**src/rtl/max_scan_if.sv**
```systemverilog
// max_scan_if: sample-in / result-out handshake bundle for max_scan_ctrl.
interface max_scan_if #(
    parameter int IDX_W = 3
);
    logic             start;
    logic             abort;
    logic             in_valid;
    logic [3:0]       in_data;
    logic             in_ready;
    logic             out_valid;
    logic             out_ready;
    logic [3:0]       max_value;
    logic [IDX_W-1:0] max_index;
    logic             busy;
    modport master (
        output start, abort, in_valid, in_data, out_ready,
        input  in_ready, out_valid, max_value, max_index, busy
    );
    modport slave (
        input  start, abort, in_valid, in_data, out_ready,
        output in_ready, out_valid, max_value, max_index, busy
    );
endinterface

```
**src/rtl/max_scan_ctrl.sv**
```systemverilog
// max_scan_ctrl: scans a frame of COUNT 4-bit samples for the maximum and its first index.
module max_scan_ctrl #(
    parameter int COUNT = 8,
    parameter int IDX_W = 3
) (
    input logic      clk,
    input logic      reset,
    max_scan_if.slave bus
);
    typedef enum logic [1:0] {IDLE, ACCUM, DONE} state_t;
    localparam logic [IDX_W:0] LAST = (IDX_W+1)'(COUNT - 1);
    state_t           r_state;
    logic [IDX_W:0]   r_count;
    logic [3:0]       r_max;
    logic [IDX_W-1:0] r_idx;
    logic             r_in_ready;
    logic             r_out_valid;
    logic             r_busy;
    logic             w_take;
    // strict compare keeps the earliest index on ties; first sample always loads
    assign w_take = (r_count == '0) || (bus.in_data > r_max);
    always_ff @(posedge clk or posedge reset) begin
        if (reset) begin
            r_state     <= IDLE;
            r_count     <= '0;
            r_max       <= '0;
            r_idx       <= '0;
            r_in_ready  <= 1'b0;
            r_out_valid <= 1'b0;
            r_busy      <= 1'b0;
        end else if (bus.abort) begin
            r_state     <= IDLE;
            r_in_ready  <= 1'b0;
            r_out_valid <= 1'b0;
            r_busy      <= 1'b0;
        end else begin
            case (r_state)
                IDLE: if (bus.start) begin
                    r_state    <= ACCUM;
                    r_count    <= '0;
                    r_max      <= '0;
                    r_idx      <= '0;
                    r_in_ready <= 1'b1;
                    r_busy     <= 1'b1;
                end
                ACCUM: if (bus.in_valid) begin
                    r_count <= r_count + 1'b1;
                    if (w_take) begin
                        r_max <= bus.in_data;
                        r_idx <= r_count[IDX_W-1:0];
                    end
                    if (r_count == LAST) begin
                        r_state     <= DONE;
                        r_in_ready  <= 1'b0;
                        r_out_valid <= 1'b1;
                    end
                end
                DONE: if (bus.out_ready) begin
                    r_state     <= IDLE;
                    r_out_valid <= 1'b0;
                    r_busy      <= 1'b0;
                end
                default: r_state <= IDLE;
            endcase
        end
    end
    assign bus.in_ready  = r_in_ready;
    assign bus.out_valid = r_out_valid;
    assign bus.busy      = r_busy;
    assign bus.max_value = r_max;
    assign bus.max_index = r_idx;
endmodule

```
**src/flat_wrapper.sv**
```systemverilog
// flat-port wrapper written by rule: the top's interface ports become plain ports
module max_scan_ctrl_flat 
#(
    parameter int COUNT = 8,
    parameter int IDX_W = 3
)
  (clk, reset, bus_start, bus_abort, bus_in_valid, bus_in_data, bus_out_ready, bus_in_ready, bus_out_valid, bus_max_value, bus_max_index, bus_busy);
  max_scan_if #(.IDX_W(IDX_W)) bus_i ();
  input logic clk;
  input logic reset;
  input wire logic [$bits(bus_i.start)-1:0] bus_start;
  input wire logic [$bits(bus_i.abort)-1:0] bus_abort;
  input wire logic [$bits(bus_i.in_valid)-1:0] bus_in_valid;
  input wire logic [$bits(bus_i.in_data)-1:0] bus_in_data;
  input wire logic [$bits(bus_i.out_ready)-1:0] bus_out_ready;
  output wire logic [$bits(bus_i.in_ready)-1:0] bus_in_ready;
  output wire logic [$bits(bus_i.out_valid)-1:0] bus_out_valid;
  output wire logic [$bits(bus_i.max_value)-1:0] bus_max_value;
  output wire logic [$bits(bus_i.max_index)-1:0] bus_max_index;
  output wire logic [$bits(bus_i.busy)-1:0] bus_busy;
  assign bus_i.start = bus_start;
  assign bus_i.abort = bus_abort;
  assign bus_i.in_valid = bus_in_valid;
  assign bus_i.in_data = bus_in_data;
  assign bus_i.out_ready = bus_out_ready;
  assign bus_in_ready = bus_i.in_ready;
  assign bus_out_valid = bus_i.out_valid;
  assign bus_max_value = bus_i.max_value;
  assign bus_max_index = bus_i.max_index;
  assign bus_busy = bus_i.busy;
  max_scan_ctrl #(.COUNT(COUNT), .IDX_W(IDX_W)) u_core (.clk(clk), .reset(reset), .bus(bus_i));
endmodule
```
**config.mk**
```make
export PLATFORM = ihp-sg13g2
export DESIGN_NAME = max_scan_ctrl_flat
export DESIGN_NICKNAME = d
export VERILOG_FILES = /design/src/rtl/max_scan_if.sv /design/src/rtl/max_scan_ctrl.sv /design/src/flat_wrapper.sv
export SDC_FILE = /design/constraint.sdc
export NUM_CORES = 1
export LEC_CHECK = 0
export BUFFER_PORTS_ARGS = -buffer_cell sg13g2_buf_2
export CAP_MARGIN = 15
export CELL_PAD_IN_SITES_DETAIL_PLACEMENT = 0
export CELL_PAD_IN_SITES_GLOBAL_PLACEMENT = 1
export CORE_AREA = 18 18 81 84
export CTS_CLUSTER_DIAMETER = 150
export CTS_CLUSTER_SIZE = 5
export DETAILED_ROUTE_END_ITERATION = 6
export DIE_AREA = 0 0 99 102
export PLACE_DENSITY = 0.86
export SYNTH_ARGS = -nofsm -noshare
export SYNTH_HDL_FRONTEND = slang
export SYNTH_SLANG_ARGS = --single-unit
```
**constraint.sdc**
```tcl
create_clock -name clk -period 1.5 [get_ports clk]
set_input_delay 0.15 -clock clk [delete_from_list [all_inputs] [get_ports clk]]
set_output_delay 0.15 -clock clk [all_outputs]
set_load 0.03 [all_outputs]
```
### Word level (Yosys, flattened, before mapping)

Index checks and enable logic that the tools add are counted.

| cells by class | value |
|---|---|
| add/sub/neg operators | 1 |
| magnitude comparators | 1 |
| equal/unequal tests | 10 |
| multiplexer cells | 28 |
| bitwise logic cells | 1 |
| reductions and logical operators | 13 |

Operators by type and width:

| cell | count |
|---|---|
| 2-to-1 mux 4 bit | 4 |
| case mux 4 bit (2 select lines) | 2 |
| AND reduction 4 bit | 4 |
| 2-to-1 mux 2 bit | 5 |
| 2-to-1 mux 1 bit | 9 |
| 2-to-1 mux 3 bit | 3 |
| inequality test 3 bit, second input constant | 3 |
| nonzero test 3 bit | 3 |
| case mux 1 bit (2 select lines) | 3 |
| case mux 2 bit (3 select lines) | 1 |
| case mux 3 bit (2 select lines) | 1 |
| AND reduction 5 bit | 1 |
| adder 4 x 1 -> 4 bit, second input constant | 1 |
| equality test 4 x 3 -> 1 bit, second input constant | 1 |
| greater-than comparator 4 bit | 1 |
| logical NOT 4 bit | 1 |
| inequality test 2 bit, second input constant | 2 |
| inequality test 3 x 2 -> 1 bit, second input constant | 1 |
| AND reduction 3 bit | 1 |
| equality test 2 x 1 -> 1 bit, second input constant | 1 |
| equality test 2 bit, second input constant | 1 |
| logical NOT 2 bit | 1 |
| inequality test 2 x 1 -> 1 bit, second input constant | 1 |
| nonzero test 2 bit | 1 |
| 2 further kinds | 2 |

| word-level totals | value |
|---|---|
| bits in registers | 16 |
| input bits | 10 |
| output and inout bits | 10 |
| logic and storage cells | 61 |

### Logic depth before layout (Yosys ltp)

Gate-level depths: netlist of run 1.

| logic depth | value |
|---|---|
| depth in word-level cells | 5 |
| gate-level depth with buffers | 7 |
| mapped depth without buffers | 5 |

### Least setup slack after synthesis of run 1

No wires, ideal clock.

| path | value |
|---|---|
| path type | register -> register |
| start point | register u_core.r_max[1] (netlist: u_core.bus.max_value[1]) |
| end point | register u_core.r_max[3] (netlist: u_core.bus.max_value[3]) |
| library setup time | 118 ps |
| data arrival time | 1049 ps |
| required time | 1382 ps |
| slack | 333 ps |
| cell stages (with the launch flop) | 8 |
| buffers on the path | 2 |
| period minus slack after synthesis | 1167 ps |
| path through | dfrbpq_1 -> nor2b_2 -> a221oi_1 -> a221oi_1 -> buf_4 -> a21o_1 -> buf_4 -> a21o_1 |

| between the ends | value |
|---|---|
| cells in the longest elaborated chain, start to end | 4 |

Ends and longest elaborated chain:

| what | RTL line | text |
|---|---|---|
| from (decl) | max_scan_ctrl.sv:14 | `logic [3:0] r_max;` |
| from (signal assigned) | max_scan_ctrl.sv:49 | `r_max <= bus.in_data;` |
| greater-than comparator 4 bit | max_scan_ctrl.sv:21 | `assign w_take = (r_count == '0) \|\| (bus.in_data > r_max);` |
| logical OR 1 bit | max_scan_ctrl.sv:21 |  |
| inequality test 2 x 1 -> 1 bit (no source line) | - |  |
| AND reduction 5 bit (no source line) | - |  |

No other way between the ends.
A chain may end at the register's enable or synchronous reset.

### Worst setup path in the final report of run 1

| path | value |
|---|---|
| start point | register u_core.r_max[1] (netlist: u_core.bus.max_value[1]) |
| end point | register u_core.r_idx[1] (netlist: u_core.bus.max_index[1]) |

| between the ends | value |
|---|---|
| cells in the longest elaborated chain, start to end | 4 |

Ends and longest elaborated chain:

| what | RTL line | text |
|---|---|---|
| greater-than comparator 4 bit | max_scan_ctrl.sv:21 |  |
| logical OR 1 bit | max_scan_ctrl.sv:21 |  |
| inequality test 2 x 1 -> 1 bit (no source line) | - |  |
| AND reduction 5 bit (no source line) | - |  |
| to (signal assigned) | max_scan_ctrl.sv:50 | `r_idx <= r_count[IDX_W-1:0];` |
| to (decl) | max_scan_ctrl.sv:15 | `logic [IDX_W-1:0] r_idx;` |

No other way between the ends.

==> flow_summary.ini, run 1 <==
[run_status]
status = finished clean

[yosys]
synth_top_area_share_pct = 51.67
yosysMostFrequentCell = dfrbpq_1
ys_seq_elements = 16
synth.distinct_cells = 22
yosysWarnings = 1
ys_seq_area_share_pct = 51.67
synth_top_cell_by_area = dfrbpq_1
synth_nets = 108
syn_inst = 98
synthFlopType = dfrbpq_1
mappedNetlistArea_mm2 = 0.001517
synthTopCellsByArea = dfrbpq_1 52%, a21o_1 6.7%, o21ai_1 6.6%
ys_top_cells_by_count = 16 x dfrbpq_1, 14 x inv_1, 11 x o21ai_1
syn_avg_cell_area_um2 = 15.48

[worst_setup_path]
end_kind = flip-flop
crit_family = compound AO/OA/AOI/OAI gates
path_buf_inv = 0
critical_path_class = reg -> reg
crit_path_start = u_core.bus.max_value[1]
startpoint_type = flip-flop
worstPathCellList = nor2b_2 > a221oi_1 > a221oi_1 > a21o_1 > a21o_1
worstPathMaxFanout = 8
cp.required_ns = 1.57
critPathMaxStageDelay_ns = 0.40
crit_slowest_cell = a221oi_1
cp.depth = 5
rr_startpoint = u_core.bus.max_value[1]
rr_worst_depth = 5
r2r-end = u_core.bus.max_index[1]
rrSetupSlack_ns = 0.17
cp.arrival_ns = 1.41

[floorplan]
io-pin-count = 20
row_count = 17
start_util_pct = 37.83
coreArea_mm2 = 0.004010
die_x_um = 99
die_area_mm2 = 0.01010
nWellTaps = 0
die_y_um = 102

[cts]
root_buffer = buf_2
postCtsSetupBuffers = 0
ctsResizeCount = 0
cts_max_path_buffers = 2
clk_pin_slew_ns = 0.05
clock_latency_ns = 0.19
cts_hold_buf = 0
clock-sinks = 16
cts_max_level = 2
cts_buffers = 5
cts_tree = built

[detailed_routing]
drtIter0Drc = 67
postRouteAntennaNets = 0
avgRoutedWirePerCell_um = 21.70
post-route-drc-count = 0
viasPerCell = 5.943
wl_um = 2669
vias = 731
dr.pass1.iters = 3

[global_route]
grt_max_degree = 9
antenna_found_initial = 0
grt_overflow = 0
grtUsageTotal_pct = 4.109
grt_pass1_vias = 799
grt_pass1_wl_um = 4442

[sta]
tns_ns = 0
skew_ns = 0.006127
period_needed_ns = 1.333
slew_headroom_pct = 82.70
min_period_over_period_pct = 88.89
setup-violations-final = 0
fmax_ghz = 0.7500
rsz0062_at_grt = false
hold_viol_final = 0
drv_fanout = 0
final_max_slew_viol_count = 0
worst_pin_slew_ns = 0.4338

[layout]
antennaDiodeCount = 0
final_nets = 135
num-fill-cells = 266
syn_to_final_growth_pct = 13.76
drive_above_1_share_pct = 21.14

[power]
vdd_drop_max_mv = 3.876
power_leakage_nw = 146.5
power_uw = 916.1
power.density_mw_per_mm2 = 530.9

[worst_hold_path]
hold_depth = 2
hold_class = in -> reg
hold_end = u_core.bus.busy
min_from = bus_abort

[run]
drv_cap = 0

[placed_design]
io_buffers = 19
hpwl_um = 2110
gp_congestion = 0.4787
[sequential cells by signal, summed over array words and instances, names as in the netlist]
name,count
u_core.bus.max_value,4
u_core.r_count,4
u_core.bus.max_index,3
u_core.r_state,2
u_core.bus.busy,1
u_core.bus.in_ready,1
u_core.bus.out_valid,1
[worst max-delay path by stage]
stage / slack (ns) / endpoint
finish: 0.17 / u_core.bus.max_index[1]
global route: 0.02 / u_core.bus.max_index[2]
CTS: 0.15 / u_core.bus.max_index[1]
detailed placement: 0.16 / u_core.bus.max_index[1]
global placement: 0.22 / u_core.bus.max_index[1]
floorplan: 0.33 / u_core.bus.max_value[3]
[cell usage in the layout (no fill, tap or decap), types with 3 or more instances in the layout]
master and n:
a21o_1 8, a21oi_1 6, buf_1 5, buf_2 24, dfrbpq_1 16, inv_1 14, nand2_1 7, nand2b_1 3
nand3_1 3, nor2_1 3, nor2b_1 3, nor3_1 10, o21ai_1 11
[worst register-to-register path, stage delays in order, from the launching register on]
cell and delay (ns):
dfrbpq_1 0.21, nor2b_2 0.11, a221oi_1 0.07, a221oi_1 0.40, a21o_1 0.29, a21o_1 0.13
[power by group]
part / switching (mW) / internal [mW]
Sequential: 0.0190 / 0.618
Combinational: 0.0727 / 0.0500
Clock: 0.0907 / 0.0657
Total: 0.182 / 0.734
[metrics by stage]
step	cell area, um2	util [%]	cells	setup slack [ns]	hold slack [ns]
finish	1725	43.03	123	0.1667	0.1039
floorplan	1517	-	98	0.3332	0.2027
detailed placement	1680	41.90	118	0.1601	0.3002
global route	1725	43.03	123	0.02045	0.08836
CTS	1725	43.03	123	0.1480	0.09987
global placement	1680	41.90	118	0.2228	0.2939
[final cells by class]
type	instances	area (um2)	share of cell area, %
Inverter	15	83.46	4.837
Multi-Input combinational cell	63	604.2	35.02
Sequential cell	16	783.8	45.43
Timing Repair Buffer	24	208.7	12.09
Clock buffer	5	45.36	2.629
[metal layers]
layer   wire length [um]  up-vias  GRT usage [%]
Metal1                 -      391              -
Metal2              1398      331          9.920
Metal3              1245        9          6.800
Metal4                26        0              0
Metal5                 0        -              0
[cells by family after synthesis]
logic type | after synthesis | share of synthesized area [%]
buf+inv | 19 | 8.493
flops | 16 | 51.67
compound gates | 27 | 18.78
simple gates | 36 | 21.05
Power figures use the tool's default switching activity.
==> inputs of run 2 (changes only) <==
CELL_PAD_IN_SITES_DETAIL_PLACEMENT = 2   (was 0)
CELL_PAD_IN_SITES_GLOBAL_PLACEMENT = 2   (was 1)
CORE_AREA = 18 18 86 89   (was 18 18 81 84)
DIE_AREA = 0 0 104 107   (was 0 0 99 102)
PLACE_DENSITY = 0.89   (was 0.86)
==> flow_summary.ini, run 2 (synthesized netlist as in run 1, its figures left out) <==
[run_status]
status = finished clean

[layout]
syn_to_final_growth_pct = 15.31
layout_commonest_cell = buf_2
drive_above_1_share_pct = 21.43
finalInstanceArea_mm2 = 0.001749
layout_common_cells = 25 x buf_2, 16 x dfrbpq_1, 14 x inv_1
final_nets = 138
antennaDiodeCount = 0
stdcell_count = 126

[global_route]
grt_max_degree = 9
grt_pass1_vias = 797
grt_overflow = 0
antenna_found_initial = 0
grtUsageTotal_pct = 4.609
grt_pass1_wl_um = 5284

[detailed_routing]
post-route-drc-count = 0
vias = 758
postRouteAntennaNets = 0
avgRoutedWirePerCell_um = 27.07
dr.pass1.iters = 4
drtIter0Drc = 65
viasPerCell = 6.016
wl_um = 3411

[placed_design]
dp_cells = 118
dp_slack_ns = 0.1266
gp_congestion = 0.4963
hpwl_um = 2755
dpl_cell_area_mm2 = 0.001680
io_buffers = 19

[floorplan]
die_y_um = 107
nWellTaps = 0
io-pin-count = 20
die_area_mm2 = 0.01113
coreArea_mm2 = 0.004605
row_count = 18
die_x_um = 104
start_util_pct = 32.94

[worst_setup_path]
startpoint_type = flip-flop
rr_worst_depth = 6
cp.arrival_ns = 1.28
crit_path_start = u_core.bus.max_value[1]
critical_path_class = reg -> reg
rrSetupSlack_ns = 0.28
end_kind = flip-flop
worstPathMaxFanout = 7
rr_startpoint = u_core.bus.max_value[1]
r2r-end = u_core.bus.max_index[0]
cp.required_ns = 1.57
cp-endpoint = u_core.bus.max_index[0]

[sta]
worst_hold_slack_ns = 0.1075
slew_headroom_pct = 89.74
drv_fanout = 0
worst_pin_slew_ns = 0.2572
skew_ns = 0.008985
rsz0062_at_grt = false
fmax_ghz = 0.8207
period_needed_ns = 1.218
setup-violations-final = 0
tns_ns = 0
setup_ws_ns = 0.2816
final_max_slew_viol_count = 0
hold_viol_final = 0
min_period_over_period_pct = 81.23

[cts]
cts_buffers = 5
cts_tree = built
clock-sinks = 16
clock_latency_ns = 0.19
root_buffer = buf_2
clk_pin_slew_ns = 0.04
cts_hold_buf = 0
cts_max_level = 2
ctsResizeCount = 0
cts_max_path_buffers = 2
postCtsSetupBuffers = 0

[worst_hold_path]
hold_depth = 2
hold_class = in -> reg

[power]
vdd_drop_max_mv = 2.637
power_leakage_nw = 180.9
power.density_mw_per_mm2 = 530.0

[run]
drv_cap = 0
==> run 2: cell types whose count changed in the layout (fill, tap and decap cells not counted) <==
cell	previous run	this run
buf_1	5	7
buf_2	24	25
==> run 2: layer usage <==
metal   vias up  routed length, um  global-route usage [%]
Metal5        -                  0                       0
Metal4        0                 16                       0
Metal3        5               1430                   6.636
Metal2      353               1964                   12.72
Metal1      400                  -                       -
==> run 2: power breakdown <==
group	switching (mW)	internal, mW
sequential	0.0206	0.618
combinational	0.0780	0.0528
clock	0.0919	0.0658
total	0.191	0.736
==> run 2: through the flow <==
stage,util (%),power [mW]
CTS,37.47,0.9287
floorplan,-,0.7263
detailed placement,36.49,0.7738
global placement,36.49,0.7666
global route,37.98,0.9686
finish,37.98,0.9270
==> run 2: cell type report <==
class / instances / area (um2)
Fill cell: 327 / 2856
Multi-Input combinational cell: 63 / 604.2
Clock buffer: 5 / 45.36
Sequential cell: 16 / 783.8
Inverter: 15 / 83.46
Timing Repair Buffer: 27 / 232.2
==> run 2: worst min-delay path by stage <==
stage,from,end,slack (ns)
6_report,bus_abort,u_core.bus.in_ready,0.11
5_1_grt,bus_abort,u_core.bus.in_ready,0.09
4_1_cts,bus_abort,u_core.bus.in_ready,0.10
3_5_place_dp,bus_abort,u_core.bus.in_ready,0.31
3_3_place_gp,bus_abort,u_core.bus.busy,0.29
2_1_floorplan,bus_abort,u_core.bus.busy,0.20
==> run 2: critical path, stage by stage (launching register included) <==
cell      delay [ns]
dfrbpq_1        0.21
nor2b_2         0.12
a221oi_1        0.08
a221oi_1        0.19
buf_2           0.16
a21o_1          0.20
a21o_1          0.14
==> inputs of run 3 (changes only) <==
ABC_AREA = 1   (was default)
CORE_AREA = 18 18 91 94   (was 18 18 86 89)
DIE_AREA = 0 0 109 112   (was 0 0 104 107)
PLACE_DENSITY = 0.85   (was 0.89)
clock period = 1.1 ns   (was 1.5 ns; I/O delays follow)
==> flow_summary.ini, run 3 <==
[run_status]
status = finished clean

[cts]
postCtsSetupBuffers = 0
cts_buffers = 5
cts_max_level = 2
root_buffer = buf_4
cts_max_path_buffers = 2
cts_tree = built
ctsResizeCount = 0
clock-sinks = 16
clk_pin_slew_ns = 0.04
cts_hold_buf = 0
clock_latency_ns = 0.18

[yosys]
synthMuxAreaShare_pct = 0
yosysWarnings = 1
mappedNetlistArea_mm2 = 0.001528
synth_top_cell_by_area = dfrbpq_1
yosys.area_share.simple_pct = 36.82
yosysMostFrequentCell = nand2_1
synth_top_area_share_pct = 51.31
synthFlopType = dfrbpq_1
ys_seq_elements = 16
ys_seq_area_share_pct = 51.31
synthXorXnorAreaFrac_pct = 0
synthTopCellsByArea = dfrbpq_1 51%, nand2_1 17%, nand3_1 5.3%
syn_inst = 109
synth.distinct_cells = 15
synth_nets = 119
synth_comb_area_leader = simple AND/OR/NAND/NOR gates
synth_compound_area_share_pct = 5.577
syn_avg_cell_area_um2 = 14.02
ys_top_cells_by_count = 35 x nand2_1, 16 x dfrbpq_1, 13 x inv_1

[worst_setup_path]
end_kind = flip-flop
critPathMaxStageDelay_ns = 0.21
cp.arrival_ns = 1.06
worstPathCellList = inv_4 > nand2_2 > inv_2 > o21ai_1 > nor2_1 > nand2_2 > nand2_2 > nand2_1 > nand2_1
crit_slowest_cell = dfrbpq_1
critical_path_class = reg -> reg
rr_startpoint = u_core.r_state[1]
worstPathMaxFanout = 8
r2r-end = u_core.bus.max_value[3]
crit_family = simple AND/OR/NAND/NOR gates
rrSetupSlack_ns = 0.10
rr_worst_depth = 9
cp.required_ns = 1.16
crit_top_cell = nand2_2
path_buf_inv = 2
startpoint_type = flip-flop

[floorplan]
die_area_mm2 = 0.01221
coreArea_mm2 = 0.005206
io-pin-count = 20
die_y_um = 112
nWellTaps = 0
die_x_um = 109
start_util_pct = 29.35
row_count = 19

[layout]
layout_commonest_cell = nand2_1
layout_common_cells = 34 x nand2_1, 19 x buf_2, 16 x dfrbpq_1
register_area_um2 = 783.8
syn_to_final_growth_pct = 18.65
multiInputGateArea_um2 = 658.6
num-fill-cells = 394
final_nets = 149
drive_above_1_share_pct = 26.28
antennaDiodeCount = 0
stdcell_count = 137

[global_route]
grt_pass1_wl_um = 5277
grt_overflow = 0
grt_pass1_vias = 823
grtUsageTotal_pct = 4.044
grt_max_degree = 9
antenna_found_initial = 0

[run]
drv_cap = 0

[sta]
slew_headroom_pct = 90.72
final_max_slew_viol_count = 0
rsz0062_at_grt = false
min_period_over_period_pct = 90.50
fmax_ghz = 1.004
skew_ns = 0.002477
setup-violations-final = 0
worst_pin_slew_ns = 0.2327
drv_fanout = 0
period_needed_ns = 0.9955
hold_viol_final = 0
tns_ns = 0

[placed_design]
gp_congestion = 0.4804
io_buffers = 19
hpwl_um = 2757
dp_cells = 132

[worst_hold_path]
hold_class = in -> reg
min_from = bus_in_data[2]
hold_end = u_core.bus.max_value[2]
hold_depth = 3

[detailed_routing]
dr.pass1.iters = 4
wl_metal4_um = 42
post-route-drc-count = 0
route.metal3.wl_um = 1374
wl_metal2_um = 1883
vias = 744
drtIter0Drc = 32
wl_um = 3300
viasPerCell = 5.431
avgRoutedWirePerCell_um = 24.09
postRouteAntennaNets = 0

[power]
vdd_drop_max_mv = 7.151
power.density_mw_per_mm2 = 840.7
power_leakage_nw = 209.3
==> run 3: cell types whose count changed in the layout (fill, tap and decap cells not counted), sizes merged, moves of 6 or more <==
cell   previous run  this run
nand2             7        40
a21o              8         0
nor2              3        11
a21oi             6         0
nand3             3         9
nor3             10         4
==> run 3: final cells by class <==
class | count | area share [%]
inverter | 16 | 5.305
sequential | 16 | 43.24
timing repair buffer | 23 | 11.11
clock buffer | 5 | 4.004
multi-input combinational | 77 | 36.34
==> run 3: stage by stage <==
step	setup slack (ns)	total power, mW	cell area, um2	hold slack [ns]	utilization [%]
finish	0.1045	1.524	1813	0.1102	34.82
floorplan	0.1892	1.127	1528	0.2166	-
CTS	0.04487	1.544	1802	0.1058	34.61
global placement	0.1438	1.226	1729	0.2760	33.22
global route	0.01139	1.611	1813	0.1177	34.82
detailed placement	0.06123	1.242	1729	0.2871	33.22
==> run 3: kinds of logic after synthesis <==
group,count (synthesis)
buffers and inverters,16
AOI/OAI and AO/OA,9
and+or+nand+nor,68
DFF,16
==> run 3: worst max path at each step <==
stage / startpoint / end / slack, ns / depth (start not counted)
final: u_core.r_state[1] / u_core.bus.max_value[3] / 0.10 / 9
after global routing: u_core.r_state[1] / u_core.bus.max_value[3] / 0.01 / 9
after CTS: u_core.r_state[1] / u_core.bus.max_index[1] / 0.04 / 9
after detailed placement: u_core.r_state[1] / u_core.bus.max_value[3] / 0.06 / 9
after global placement: u_core.r_state[1] / u_core.bus.max_index[2] / 0.14 / 9
after floorplan: u_core.bus.max_value[2] / u_core.bus.max_value[3] / 0.19 / 8
==> run 3: routing by layer <==
metal / vias up / track usage, % / share of wire, %
Metal1: 413 / - / -
Metal3: 4 / 5.855 / 42
Metal5: - / 0 / 0
Metal2: 327 / 11.12 / 57
Metal4: 0 / 0 / 1.3
==> run 3: power breakdown <==
| part | switching [mW] | internal, mW | total, mW |
|---|---|---|---|
| Sequential | 0.0415 | 0.899 | 0.940 |
| Combinational | 0.192 | 0.0967 | 0.289 |
| Clock | 0.129 | 0.166 | 0.295 |
| Total | 0.362 | 1.16 | 1.52 |
==> run 3: worst reg2reg max path, stage delays in order, from the launching register on <==
cell and delay (ns):
dfrbpq_1 0.21, inv_4 0.04, nand2_2 0.08, inv_2 0.05, o21ai_1 0.05, nor2_1 0.09, nand2_2 0.14, nand2_2 0.11
nand2_1 0.07, nand2_1 0.04
